==> src/rtl/mult4_pkg.sv <==
// Shared state encoding and per-step select table for the 4x4 multiplier sequencer.
package mult4_pkg;

  typedef enum logic [2:0] {
    ST_IDLE = 3'd0,
    ST_CLR  = 3'd1,
    ST_P0   = 3'd2,
    ST_P1   = 3'd3,
    ST_P2   = 3'd4,
    ST_P3   = 3'd5,
    ST_DONE = 3'd6
  } state_t;

  // {s0,s1,s2} per partial-product step, Horner order aH*bH first
  localparam logic [2:0] SEL_P0 = 3'b000;
  localparam logic [2:0] SEL_P1 = 3'b011;
  localparam logic [2:0] SEL_P2 = 3'b100;
  localparam logic [2:0] SEL_P3 = 3'b111;

  function automatic logic [2:0] step_sel(input state_t s);
    case (s)
      ST_P0:   step_sel = SEL_P0;
      ST_P1:   step_sel = SEL_P1;
      ST_P2:   step_sel = SEL_P2;
      ST_P3:   step_sel = SEL_P3;
      default: step_sel = 3'b000;
    endcase
  endfunction

  function automatic logic is_step(input state_t s);
    is_step = (s == ST_P0) || (s == ST_P1) || (s == ST_P2) || (s == ST_P3);
  endfunction

endpackage

==> src/rtl/mult4_ctrl.sv <==
// Start/done sequencer driving ld, selects and accumulator clear of the 4x4 multiplier datapath.
// state   | meaning
// IDLE    | ready, waiting for start
// CLR     | one-cycle accumulator/operand clear
// P0..P3  | partial-product steps, STEP_CYCLES each, ld on last cycle
// DONE    | one-cycle done pulse, product valid
module mult4_ctrl
  import mult4_pkg::*;
#(
  parameter int STEP_CYCLES = 1
) (
  input  logic clk,
  input  logic rst,
  input  logic start,
  output logic ready,
  output logic busy,
  output logic acc_clr,
  output logic ld,
  output logic s0,
  output logic s1,
  output logic s2,
  output logic done
);

  localparam logic [1:0] LAST = 2'(STEP_CYCLES - 1);

  state_t     state, state_nx;
  logic [1:0] cnt, cnt_nx;
  logic       step_end;

  assign step_end = (cnt == LAST);

  always_comb begin
    state_nx = state;
    cnt_nx   = 2'd0;
    case (state)
      ST_IDLE: if (start) state_nx = ST_CLR;
      ST_CLR:  state_nx = ST_P0;
      ST_P0:   if (step_end) state_nx = ST_P1; else cnt_nx = cnt + 2'd1;
      ST_P1:   if (step_end) state_nx = ST_P2; else cnt_nx = cnt + 2'd1;
      ST_P2:   if (step_end) state_nx = ST_P3; else cnt_nx = cnt + 2'd1;
      ST_P3:   if (step_end) state_nx = ST_DONE; else cnt_nx = cnt + 2'd1;
      ST_DONE: state_nx = ST_IDLE;
      default: state_nx = ST_IDLE;
    endcase
  end

  // Outputs are decoded from the next state so they are flops aligned with the state register
  always_ff @(posedge clk) begin
    if (!rst) begin
      state   <= ST_IDLE;
      cnt     <= 2'd0;
      ready   <= 1'b1;
      busy    <= 1'b0;
      acc_clr <= 1'b0;
      ld      <= 1'b0;
      s0      <= 1'b0;
      s1      <= 1'b0;
      s2      <= 1'b0;
      done    <= 1'b0;
    end else begin
      state        <= state_nx;
      cnt          <= cnt_nx;
      ready        <= (state_nx == ST_IDLE);
      busy         <= (state_nx == ST_CLR) || is_step(state_nx);
      acc_clr      <= (state_nx == ST_CLR);
      ld           <= is_step(state_nx) && (cnt_nx == LAST);
      {s0, s1, s2} <= step_sel(state_nx);
      done         <= (state_nx == ST_DONE);
    end
  end

endmodule

==> config.mk <==
export PLATFORM = asap7
export DESIGN_NAME = mult4_ctrl
export DESIGN_NICKNAME = d
export VERILOG_FILES = /design/src/rtl/mult4_pkg.sv /design/src/rtl/mult4_ctrl.sv
export SDC_FILE = /design/constraint.sdc
export NUM_CORES = 1
export LEC_CHECK = 0
export BUFFER_PORTS_ARGS = -buffer_cell BUFx2_ASAP7_75t_R
export CAP_MARGIN = 20
export CELL_PAD_IN_SITES_DETAIL_PLACEMENT = 1
export CELL_PAD_IN_SITES_GLOBAL_PLACEMENT = 1
export CORE_MARGIN = 2.5
export CORE_UTILIZATION = 44
export CORNER = TC
export CTS_BUF_LIST = BUFx8_ASAP7_75t_R
export CTS_CLUSTER_DIAMETER = 50
export DETAILED_ROUTE_END_ITERATION = 10
export GPL_TIMING_DRIVEN = 0
export HOLD_SLACK_MARGIN = 3.0
export MAX_ROUTING_LAYER = M5
export PLACE_DENSITY_LB_ADDON = 0.1
export SYNTH_ARGS = -nofsm -noshare
export SYNTH_HDL_FRONTEND = slang
export SYNTH_SLANG_ARGS = --single-unit
export TNS_END_PERCENT = 1
==> constraint.sdc <==
# times in ps, capacitances in fF
create_clock -name clk -period 200 [get_ports clk]
set_input_delay 40 -clock clk [delete_from_list [all_inputs] [get_ports clk]]
set_output_delay 40 -clock clk [all_outputs]
set_load 3 [all_outputs]
==> results by group, run 1 <==
STA
  – Worst clock skew: about 0.9 ps
  – Fin. Hold Viols: 0
  – F_max: ~5400 MHz
  – Final Max Slew Viols: 0
  – Minimum hold slack: ~32 ps
  – Endpoints failing setup: 0
  – Worst-Margin Slew: between 50 and 60 ps
  – Minimum clock period: between 150 and 200 ps
  – Max-slew headroom: 0.821
  – Setup total negative slack: 0 ps
  – Period utilization: 0.927
  – RSZ-0062 raised after global routing: no

Worst setup path
  – Critical Path AT: between 100 and 150 ps
  – Reg2reg setup slack: 22 ps
  – Startpoint types: flip-flop
  – Slowest cell on crit path: DFFHQNx1
  – CP cell instances: INVx1 > BUFx2 > BUFx2
  – CP max stage delay: between 40 and 50 ps
  – Setup crit start: s1$_SDFF_PN0_
  – R2r worst-path depth: 3
  – CP dominant cell by count: BUFx2
  – Worst setup path class: flip-flop to output port
  – WP data required: 160 ps
  – Crit-path max FO: 2
  – Worst reg2reg endpoint: s0$_SDFF_PN0_
  – Crit end category: output port
  – RR Startpoint: cnt[0]$_SDFF_PN0_

Yosys
  – Post-synth ARST share: 0
  – Synth warn: 1
  – Syn Area/Cell: ~0.13 µm²
  – Post-synth top area share: 0.433
  – FF+latch count, synth: 12
  – Seq/Total Area, Yosys: 0.433
  – Distinct cell type count after synthesis: 20
  – Cells after Synth: 60
  – Top post-synthesis cells by area: DFFHQNx1 (43%), INVx1 (6.0%), OA21x2 (5.1%), AND3x1 (4.3%), AO21x1 (4.3%)
  – Top FF cell, synth: DFFHQNx1
  – Largest area contributor in the netlist: DFFHQNx1
  – Syn nets: 63
  – Synthesized cell area: around 8 µm²

CTS
  – Clock Root Buffer: BUFx8
  – Post-CTS setup buffers: 0
  – CTS tree: done
  – Hold buffers post-CTS: 0
  – Clock Sinks: 12
  – Clock Pin Slew Worst Setup and Hold Paths: 11 ps
  – Max Buffers Root-to-Sink: 2
  – H-tree levels: 1
  – Cts bufs inserted: 3
  – Worst skew pair latency: approximately 42 ps
  – Post-CTS sizing: 0

Status
  – Status: finished, final reports clean

Die
  – Die Wd: about 9.3 µm
  – Standard-cell rows: 15
  – Core area: around 17 µm²
  – Die ar.: around 86 µm²
  – Num ports: 11
  – Die Height: slightly above 9 µm
  – Initial Utilization: 0.473

Hold path
  – Hold wc startpoint: start
  – Hold Path End: acc_clr$_SDFF_PN0_
  – Hold path cells: 2
  – Worst min-delay path class: input pin to flip-flop

Detailed routing
  – Drt via density: approximately 5.0
  – Drt pass-1 iters: 3
  – 1st-iter DRT viols: 17
  – Antenna-violating nets left: 0
  – # DRC: 0
  – Post-DR wirelength/cell: roughly 1.3 µm
  – Routed WL: around 140 µm
  – WL M3: approximately 65 µm
  – M2 wire length: around 53 µm
  – WL M4: roughly 15 µm
  – Via count: 518

Final layout
  – Layout Nets: 78
  – Number of flip-flops in the largest register: 3
  – Area delta synth->final: 26.4%
  – Non-Filler Instances: 103
  – Largest regs: state: 3 flops, cnt: 2 flops
  – Layout cell share with drive strength beyond 1: 0.452
  – Antenna Cells: 0
  – Most common cell after layout, fill and taps aside: DFFHQNx1
  – Largest Register: state
  – Most frequent cells in the layout: DFFHQNx1 (12), INVx1 (11), BUFx2 (11)
  – Design Area, Final: a little over 10 µm²

Power
  – Leakage: 9.49 nW
  – PwrDens: 22700 nW/µm²
  – Peak VDD IR: between 6000 and 7000 µV
  – Total power: around 0.00023 W

Place
  – Placer Congestion: ~0.48
  – DP Cell Count: 100
  – Area after DPL: 9.68 µm²
  – Port buffer count: 10
  – Post-DP HPWL: 116 µm

Global route
  – Largest net degree at the start of global routing: 11
  – Global-route wire length before repair: 224 µm
  – All-Layer GR Usage: 0.0268
  – Vias in the first global route: approximately 500
  – GRT Residual Overflow: 0

Run
  – Max-capacitance violation count: 0
[cells in the mapped netlist (2+ instances only)]
cell type	number
XNOR2x2	2
BUFx6f	2
AO21x1	4
OA211x2	2
NAND2x1	3
AND2x2	3
INVx1	11
DFFHQNx1	12
AND4x1	2
AND3x1	4
BUFx3	2
OA21x2	4
NOR2x1	2
[power by group]
part           leakage (nW)  switching [W]  internal, W   total, W
Sequential             2.68     0.00000297    0.0000873  0.0000903
Clock                 0.716      0.0000227    0.0000507  0.0000734
Combinational          6.10      0.0000335    0.0000341  0.0000676
Total                  9.49      0.0000591     0.000172   0.000231
[how the worst max path moves through the flow]
stage,slack (ps),cells after the start,end
after floorplan,25,3,s0$_SDFF_PN0_
after global placement,18,3,s0$_SDFF_PN0_
after detailed placement,17,3,s0$_SDFF_PN0_
after CTS,13,3,s2
after global routing,9,3,s2
final,15,3,s2
[final cells by class]
class	count	area (µm²)
Sequential cell	12	3.50
Multi-Input combinational cell	32	3.56
Timing Repair Buffer	10	0.729
Inverter	11	0.481
Buffer	5	0.539
Fill cell	135	6.85
Tap cell	30	0.875
Clock buffer	3	0.525
[worst max-delay path, delay by kind of cell, from the launching register on]
kind | cells | cell delay [ps]
DFF | 1 | 49
buffers and inverters | 3 | 54
[routing by layer]
layer | global-route usage | vias up | part of all wire
M2 | 0.0360 | 266 | 0.38
M1 | - | 216 | -
M6 | - | 0 | 0
M5 | 0.00848 | 0 | 0.029
M7 | - | - | 0
M3 | 0.0406 | 28 | 0.47
M4 | 0.0159 | 8 | 0.11
[through the flow]
| step | util | worst slack (ps) |
|---|---|---|
| 2_1_floorplan | - | 25.2 |
| 3_3_place_gp | 0.568 | 18.0 |
| 3_5_place_dp | 0.568 | 16.8 |
| 4_1_cts | 0.598 | 13.3 |
| 5_1_grt | 0.598 | 9.01 |
| 6_report | 0.598 | 14.5 |
[cells by family (layout without fill, tap and decap cells)]
logic type / Yosys count / after routing / synth area share
buffers and inverters: 16 / 29 / 0.126
xor gates and xnor gates: 3 / 3 / 0.0614
AOI/OAI and AO/OA: 12 / 12 / 0.157
DFF: 12 / 12 / 0.433
and+or+nand+nor: 17 / 17 / 0.222
(Power assumes the default switching activity.)
==> inputs of run 2 (changes only) <==
--- a/config.mk
+++ b/config.mk
@@ -19,6 +19,7 @@
 export HOLD_SLACK_MARGIN = 3.0
 export MAX_ROUTING_LAYER = M5
 export PLACE_DENSITY_LB_ADDON = 0.1
+export REMOVE_ABC_BUFFERS = 1
 export SYNTH_ARGS = -nofsm -noshare
 export SYNTH_HDL_FRONTEND = slang
 export SYNTH_SLANG_ARGS = --single-unit
==> run 2 against run 1 <==
  * Clock skew about the same
  * Global-route usage down 0.094 points
  * Maximum frequency about the same
==> results by group, run 2 (synthesized netlist as in run 1, its figures left out) <==
CTS
  – Max Buffers Root-to-Sink: 2 (unchanged)
  – Clock Pin Slew Worst Setup and Hold Paths: 12 ps (about the same)
  – Clock Root Buffer: BUFx8
  – Post-CTS sizing: 0 (unchanged)
  – Clock Sinks: 12 (unchanged)
  – Cts bufs inserted: 3 (unchanged)
  – Hold buffers post-CTS: 0 (unchanged)
  – Post-CTS setup buffers: 0 (unchanged)
  – CTS tree: done
  – Worst skew pair latency: 42 ps (about the same)
  – H-tree levels: 1 (unchanged)

Die
  – Die Height: 9.28 µm (unchanged)
  – Die Wd: 9.28 µm (unchanged)
  – Core area: 17.1 µm² (unchanged)
  – Standard-cell rows: 15 (unchanged)
  – Die ar.: 86.2 µm² (unchanged)
  – Initial Utilization: 0.473 (unchanged)
  – Num ports: 11 (unchanged)

STA
  – F_max: 5390 MHz (about the same)
  – Endpoints failing setup: 0 (unchanged)
  – Minimum hold slack: 25.1 ps (-7.08 ps)
  – Max-slew headroom: 0.755 (-0.0660)
  – Minimum clock period: 186 ps (+0.151 ps)
  – Fin. Hold Viols: 0 (unchanged)
  – Final Max Slew Viols: 0 (unchanged)
  – Worst clock skew: 0.884 ps (-0.00530 ps)
  – RSZ-0062 raised after global routing: no
  – Worst-Margin Slew: 78.3 ps (+21.1 ps)
  – Period utilization: 0.928 (about the same)
  – Setup total negative slack: 0 ps (unchanged)

Final layout
  – Number of flip-flops in the largest register: 3 (unchanged)
  – Largest regs: state: 3 flops, cnt: 2 flops
  – Layout Nets: 73 (-6.4%)
  – Most common cell after layout, fill and taps aside: DFFHQNx1
  – Largest Register: state
  – Area delta synth->final: 21.8%
  – Layout cell share with drive strength beyond 1: 0.420 (-0.0318)
  – Fill cell count: 129 (-4.4%)
  – Antenna Cells: 0 (unchanged)
  – Register area: 3.50 µm² (unchanged)
  – Most frequent cells in the layout: DFFHQNx1 (12), INVx1 (11), BUFx2 (10)
  – Multi-input gate area: 3.56 µm² (unchanged)

Global route
  – GRT Residual Overflow: 0 (unchanged)
  – All-Layer GR Usage: 0.0259 (-0.000943)
  – Vias in the first global route: 472 (-6.5%)
  – Largest net degree at the start of global routing: 12 (+1)
  – Global-route wire length before repair: 216 µm (-3.6%)

Detailed routing
  – Drt pass-1 iters: 3 (unchanged)
  – # DRC: 0 (unchanged)
  – 1st-iter DRT viols: 14 (-3)
  – Antenna-violating nets left: 0 (unchanged)
  – Drt via density: 4.72 (-6.2%)
  – Via count: 467 (-9.8%)
  – Post-DR wirelength/cell: 1.26 µm (-5.8%)
  – Routed WL: 125 µm (-9.4%)

Worst setup path
  – Crit-path max FO: 9 (+7)
  – Critical Path AT: 217 ps (+71 ps)
  – Startpoint types: flip-flop
  – Worst setup path class: flip-flop to flip-flop
  – WP data required: 231 ps (+71 ps)
  – Crit end category: flip-flop

Status
  – Status: finished, final reports clean

Place
  – Port buffer count: 10 (unchanged)
  – Post-DP HPWL: 107 µm (-8.4%)
  – Placer Congestion: 0.488 (+2.1%)

Hold path
  – Worst min-delay path class: input pin to flip-flop

Run
  – Max-capacitance violation count: 0 (unchanged)

Power
  – Peak VDD IR: 5630 µV (-18%)
  – Leakage: 8.68 nW (-8.6%)
  – Total power: 0.000241 W (+4.2%)
  – PwrDens: 24500 nW/µm² (+8.0%)
run 2: path summary, 6_finish.rpt:
path                        from                end  slack [ps]  cells after the start
min                          rst   ready$_SDFF_PN1_          25                      2
min reg2reg    cnt[0]$_SDFF_PN0_  cnt[0]$_SDFF_PN0_          77                      1
max          state[1]$_SDFF_PN0_  cnt[0]$_SDFF_PN0_          14                      3
max reg2reg  state[1]$_SDFF_PN0_  cnt[0]$_SDFF_PN0_          14                      3
run 2: area by class of cell:
class / instances / share of cell area
sequential: 12 / 0.356
timing repair buffer: 10 / 0.0741
inverter: 11 / 0.0489
multi-input combinational: 32 / 0.361
tap: 30 / 0.0889
clock buffer: 4 / 0.0711
run 2: critical path, stage by stage (launching register included):
cell and delay (ps):
DFFHQNx1 82, XOR2x1 39, AND2x4 26, AND3x2 27
run 2: layer usage:
| layer | track usage | up-vias | wire [µm] |
|---|---|---|---|
| M7 | - | - | 0 |
| M6 | - | 0 | 0 |
| M5 | 0.0113 | 0 | 3 |
| M4 | 0.0149 | 5 | 14 |
| M3 | 0.0294 | 18 | 47 |
| M2 | 0.0436 | 237 | 59 |
| M1 | - | 207 | - |
run 2: through the flow:
stage / cells / utilization / setup WS, ps / area [µm²]
2_1_floorplan: 55 / - / 16.4 / 7.54
3_3_place_gp: 95 / 0.536 / 7.84 / 9.14
3_5_place_dp: 95 / 0.536 / 8.76 / 9.14
4_1_cts: 99 / 0.577 / 13.8 / 9.84
5_1_grt: 99 / 0.577 / 8.70 / 9.84
6_report: 99 / 0.577 / 14.4 / 9.84
run 2: power by group:
group          leakage (nW)  internal, W  switching [W]
logic                  5.05    0.0000275      0.0000243
clock network         0.955    0.0000674      0.0000244
registers              2.68    0.0000873      0.0000100
==> inputs of run 3 (changes only) <==
--- a/config.mk
+++ b/config.mk
@@ -5,11 +5,10 @@
 export SDC_FILE = /design/constraint.sdc
 export NUM_CORES = 1
 export LEC_CHECK = 0
-export BUFFER_PORTS_ARGS = -buffer_cell BUFx2_ASAP7_75t_R
+export BUFFER_PORTS_ARGS = -buffer_cell BUFx4_ASAP7_75t_R
 export CAP_MARGIN = 20
 export CELL_PAD_IN_SITES_DETAIL_PLACEMENT = 1
 export CELL_PAD_IN_SITES_GLOBAL_PLACEMENT = 1
-export CORE_MARGIN = 2.5
 export CORE_UTILIZATION = 44
 export CORNER = TC
 export CTS_BUF_LIST = BUFx8_ASAP7_75t_R
==> run 3 against run 2 <==
  * Flip-flop and latch count unchanged
  * Die area down 54%
  * Count of clock-buffer cells in the layout stayed put
  * Utilization grew 1.7 points
  * Largest cell class unchanged
  * Highest routed layer unchanged
==> results by group, run 3 (synthesized netlist as in run 1, its figures left out) <==
Final layout
  – Non-Filler Instances: 99 (unchanged)
  – Largest Register: state
  – Most common cell after layout, fill and taps aside: DFFHQNx1
  – Number of flip-flops in the largest register: 3 (unchanged)
  – Largest regs: state: 3 flops, cnt: 2 flops
  – Most frequent cells in the layout: DFFHQNx1 (12), INVx1 (11), BUFx4 (10)
  – Multi-input gate area: 3.56 µm² (unchanged)
  – Antenna Cells: 0 (unchanged)
  – Area delta synth->final: 25.5%
  – Layout cell share with drive strength beyond 1: 0.420 (unchanged)
  – Fill cell count: 123 (-4.7%)
  – Register area: 3.50 µm² (unchanged)
  – Layout Nets: 73 (unchanged)

STA
  – Max-slew headroom: 0.754 (-0.00114)
  – Endpoints failing setup: 0 (unchanged)
  – Period utilization: 0.932 (+0.00381)
  – Fin. Hold Viols: 0 (unchanged)
  – Minimum hold slack: 23.7 ps (-1.43 ps)
  – Setup total negative slack: 0 ps (unchanged)
  – RSZ-0062 raised after global routing: no
  – Worst-Margin Slew: 78.6 ps (+0.365 ps)
  – Worst clock skew: 0.983 ps (+0.0994 ps)
  – Minimum clock period: 186 ps (+0.763 ps)
  – Final Max Slew Viols: 0 (unchanged)
  – F_max: 5370 MHz (-0.41%)

Worst setup path
  – Critical path endpoint: cnt[0]$_SDFF_PN0_
  – Setup crit start: state[1]$_SDFF_PN0_
  – Buf/Inv on CP: 0 (unchanged)
  – Critical Path AT: 217 ps (about the same)
  – Crit-path max FO: 9 (unchanged)
  – Slowest cell on crit path: DFFHQNx1
  – CP Depth: 3 (unchanged)
  – Reg2reg setup slack: 14 ps (about the same)
  – Startpoint types: flip-flop
  – Crit end category: flip-flop
  – CP max stage delay: 82 ps (about the same)
  – R2r worst-path depth: 3 (unchanged)
  – RR Startpoint: state[1]$_SDFF_PN0_
  – CP cell instances: XOR2x1 > AND2x4 > AND3x2
  – Worst setup path class: flip-flop to flip-flop
  – Worst reg2reg endpoint: cnt[0]$_SDFF_PN0_
  – Family with the most delay on the worst path: flip-flops
  – WP data required: 231 ps (about the same)

CTS
  – Max Buffers Root-to-Sink: 2 (unchanged)
  – H-tree levels: 1 (unchanged)
  – Post-CTS setup buffers: 0 (unchanged)
  – Worst skew pair latency: 42 ps (about the same)
  – Clock Sinks: 12 (unchanged)
  – CTS tree: done
  – Post-CTS sizing: 0 (unchanged)
  – Cts bufs inserted: 3 (unchanged)
  – Clock Root Buffer: BUFx8
  – Clock Pin Slew Worst Setup and Hold Paths: 12 ps (about the same)
  – Hold buffers post-CTS: 0 (unchanged)

Power
  – Leakage: 9.40 nW (+8.3%)
  – Peak VDD IR: 7100 µV (+26%)
  – PwrDens: 24200 nW/µm² (-1.2%)

Detailed routing
  – Routed WL: 107 µm (-14%)
  – Post-DR wirelength/cell: 1.08 µm (-14%)
  – Via count: 462 (-1.1%)
  – Drt pass-1 iters: 2 (-1)
  – # DRC: 0 (unchanged)
  – 1st-iter DRT viols: 9 (-5)
  – Drt via density: 4.67 (-1.1%)
  – Antenna-violating nets left: 0 (unchanged)

Die
  – Standard-cell rows: 15 (unchanged)
  – Initial Utilization: 0.473 (unchanged)
  – Die Wd: 6.28 µm (-32%)
  – Die Height: 6.28 µm (-32%)
  – Core area: 17.1 µm² (unchanged)
  – Num ports: 11 (unchanged)
  – Die ar.: 39.5 µm² (-54%)

Global route
  – Gr busiest metal: M2
  – Largest net degree at the start of global routing: 12 (unchanged)
  – Grt M2 use: 0.0935 (+0.0500)
  – All-Layer GR Usage: 0.0513 (+0.0255)
  – Vias in the first global route: 477 (+1.1%)
  – GRT Residual Overflow: 0 (unchanged)
  – M3 GRT Util: 0.0657 (+0.0363)
  – Global-route wire length before repair: 204 µm (-5.6%)
  – M4 global-route usage: 0.0175 (+0.00261)

Place
  – Port buffer count: 10 (unchanged)
  – DP Cell Count: 95 (unchanged)
  – Post-DP HPWL: 90.2 µm (-15%)
  – Placer Congestion: 0.489 (+0.16%)

Hold path
  – Hold path cells: 2 (unchanged)
  – Worst min-delay path class: input pin to flip-flop

Run
  – Max-capacitance violation count: 0 (unchanged)

Status
  – Status: finished, final reports clean
run 3: changes by cell type in the layout (fill, tap and decap cells not counted):
cell	delta
BUFx4	+10
BUFx2	-10
run 3: per-layer routing:
metal	vias up	wire length, µm
M7	-	0
M1	207	-
M6	0	0
M3	23	46
M4	5	7
M5	0	2
M2	227	51
run 3: worst reg2reg max path, stage delays in order, from the launching register on:
cell and delay [ps]:
DFFHQNx1 82, XOR2x1 40, AND2x4 26, AND3x2 27
run 3: report_power, final:
| part | total (W) | internal, W | switching [W] | leakage [nW] |
|---|---|---|---|---|
| Sequential | 0.0000975 | 0.0000873 | 0.0000101 | 2.68 |
| Combinational | 0.0000557 | 0.0000319 | 0.0000238 | 5.77 |
| Clock | 0.0000921 | 0.0000674 | 0.0000247 | 0.955 |
| Total | 0.000245 | 0.000187 | 0.0000586 | 9.40 |
run 3: final cells by class:
| class | instances | area share |
|---|---|---|
| Inverter | 11 | 0.0475 |
| Sequential cell | 12 | 0.345 |
| Multi-Input combinational cell | 32 | 0.351 |
| Timing Repair Buffer | 10 | 0.101 |
| Tap cell | 30 | 0.0863 |
| Clock buffer | 4 | 0.0691 |
run 3: how the worst min path moves through the flow:
stage,slack (ps),start,end
6_report,24,rst,ready$_SDFF_PN1_
5_1_grt,25,rst,ready$_SDFF_PN1_
4_1_cts,23,rst,ready$_SDFF_PN1_
3_5_place_dp,69,rst,ready$_SDFF_PN1_
3_3_place_gp,69,rst,ready$_SDFF_PN1_
2_1_floorplan,34,rst,ready$_SDFF_PN1_
run 3: per-stage QoR:
stage / util / power (W) / instance area [µm²] / setup slack [ps]
after floorplan: - / 0.000139 / 7.54 / 16.4
after global routing: 0.594 / 0.000252 / 10.1 / 8.40
final: 0.594 / 0.000245 / 10.1 / 13.6
after detailed placement: 0.553 / 0.000156 / 9.43 / 7.46
after global placement: 0.553 / 0.000155 / 9.43 / 8.04
after CTS: 0.594 / 0.000247 / 10.1 / 13.7
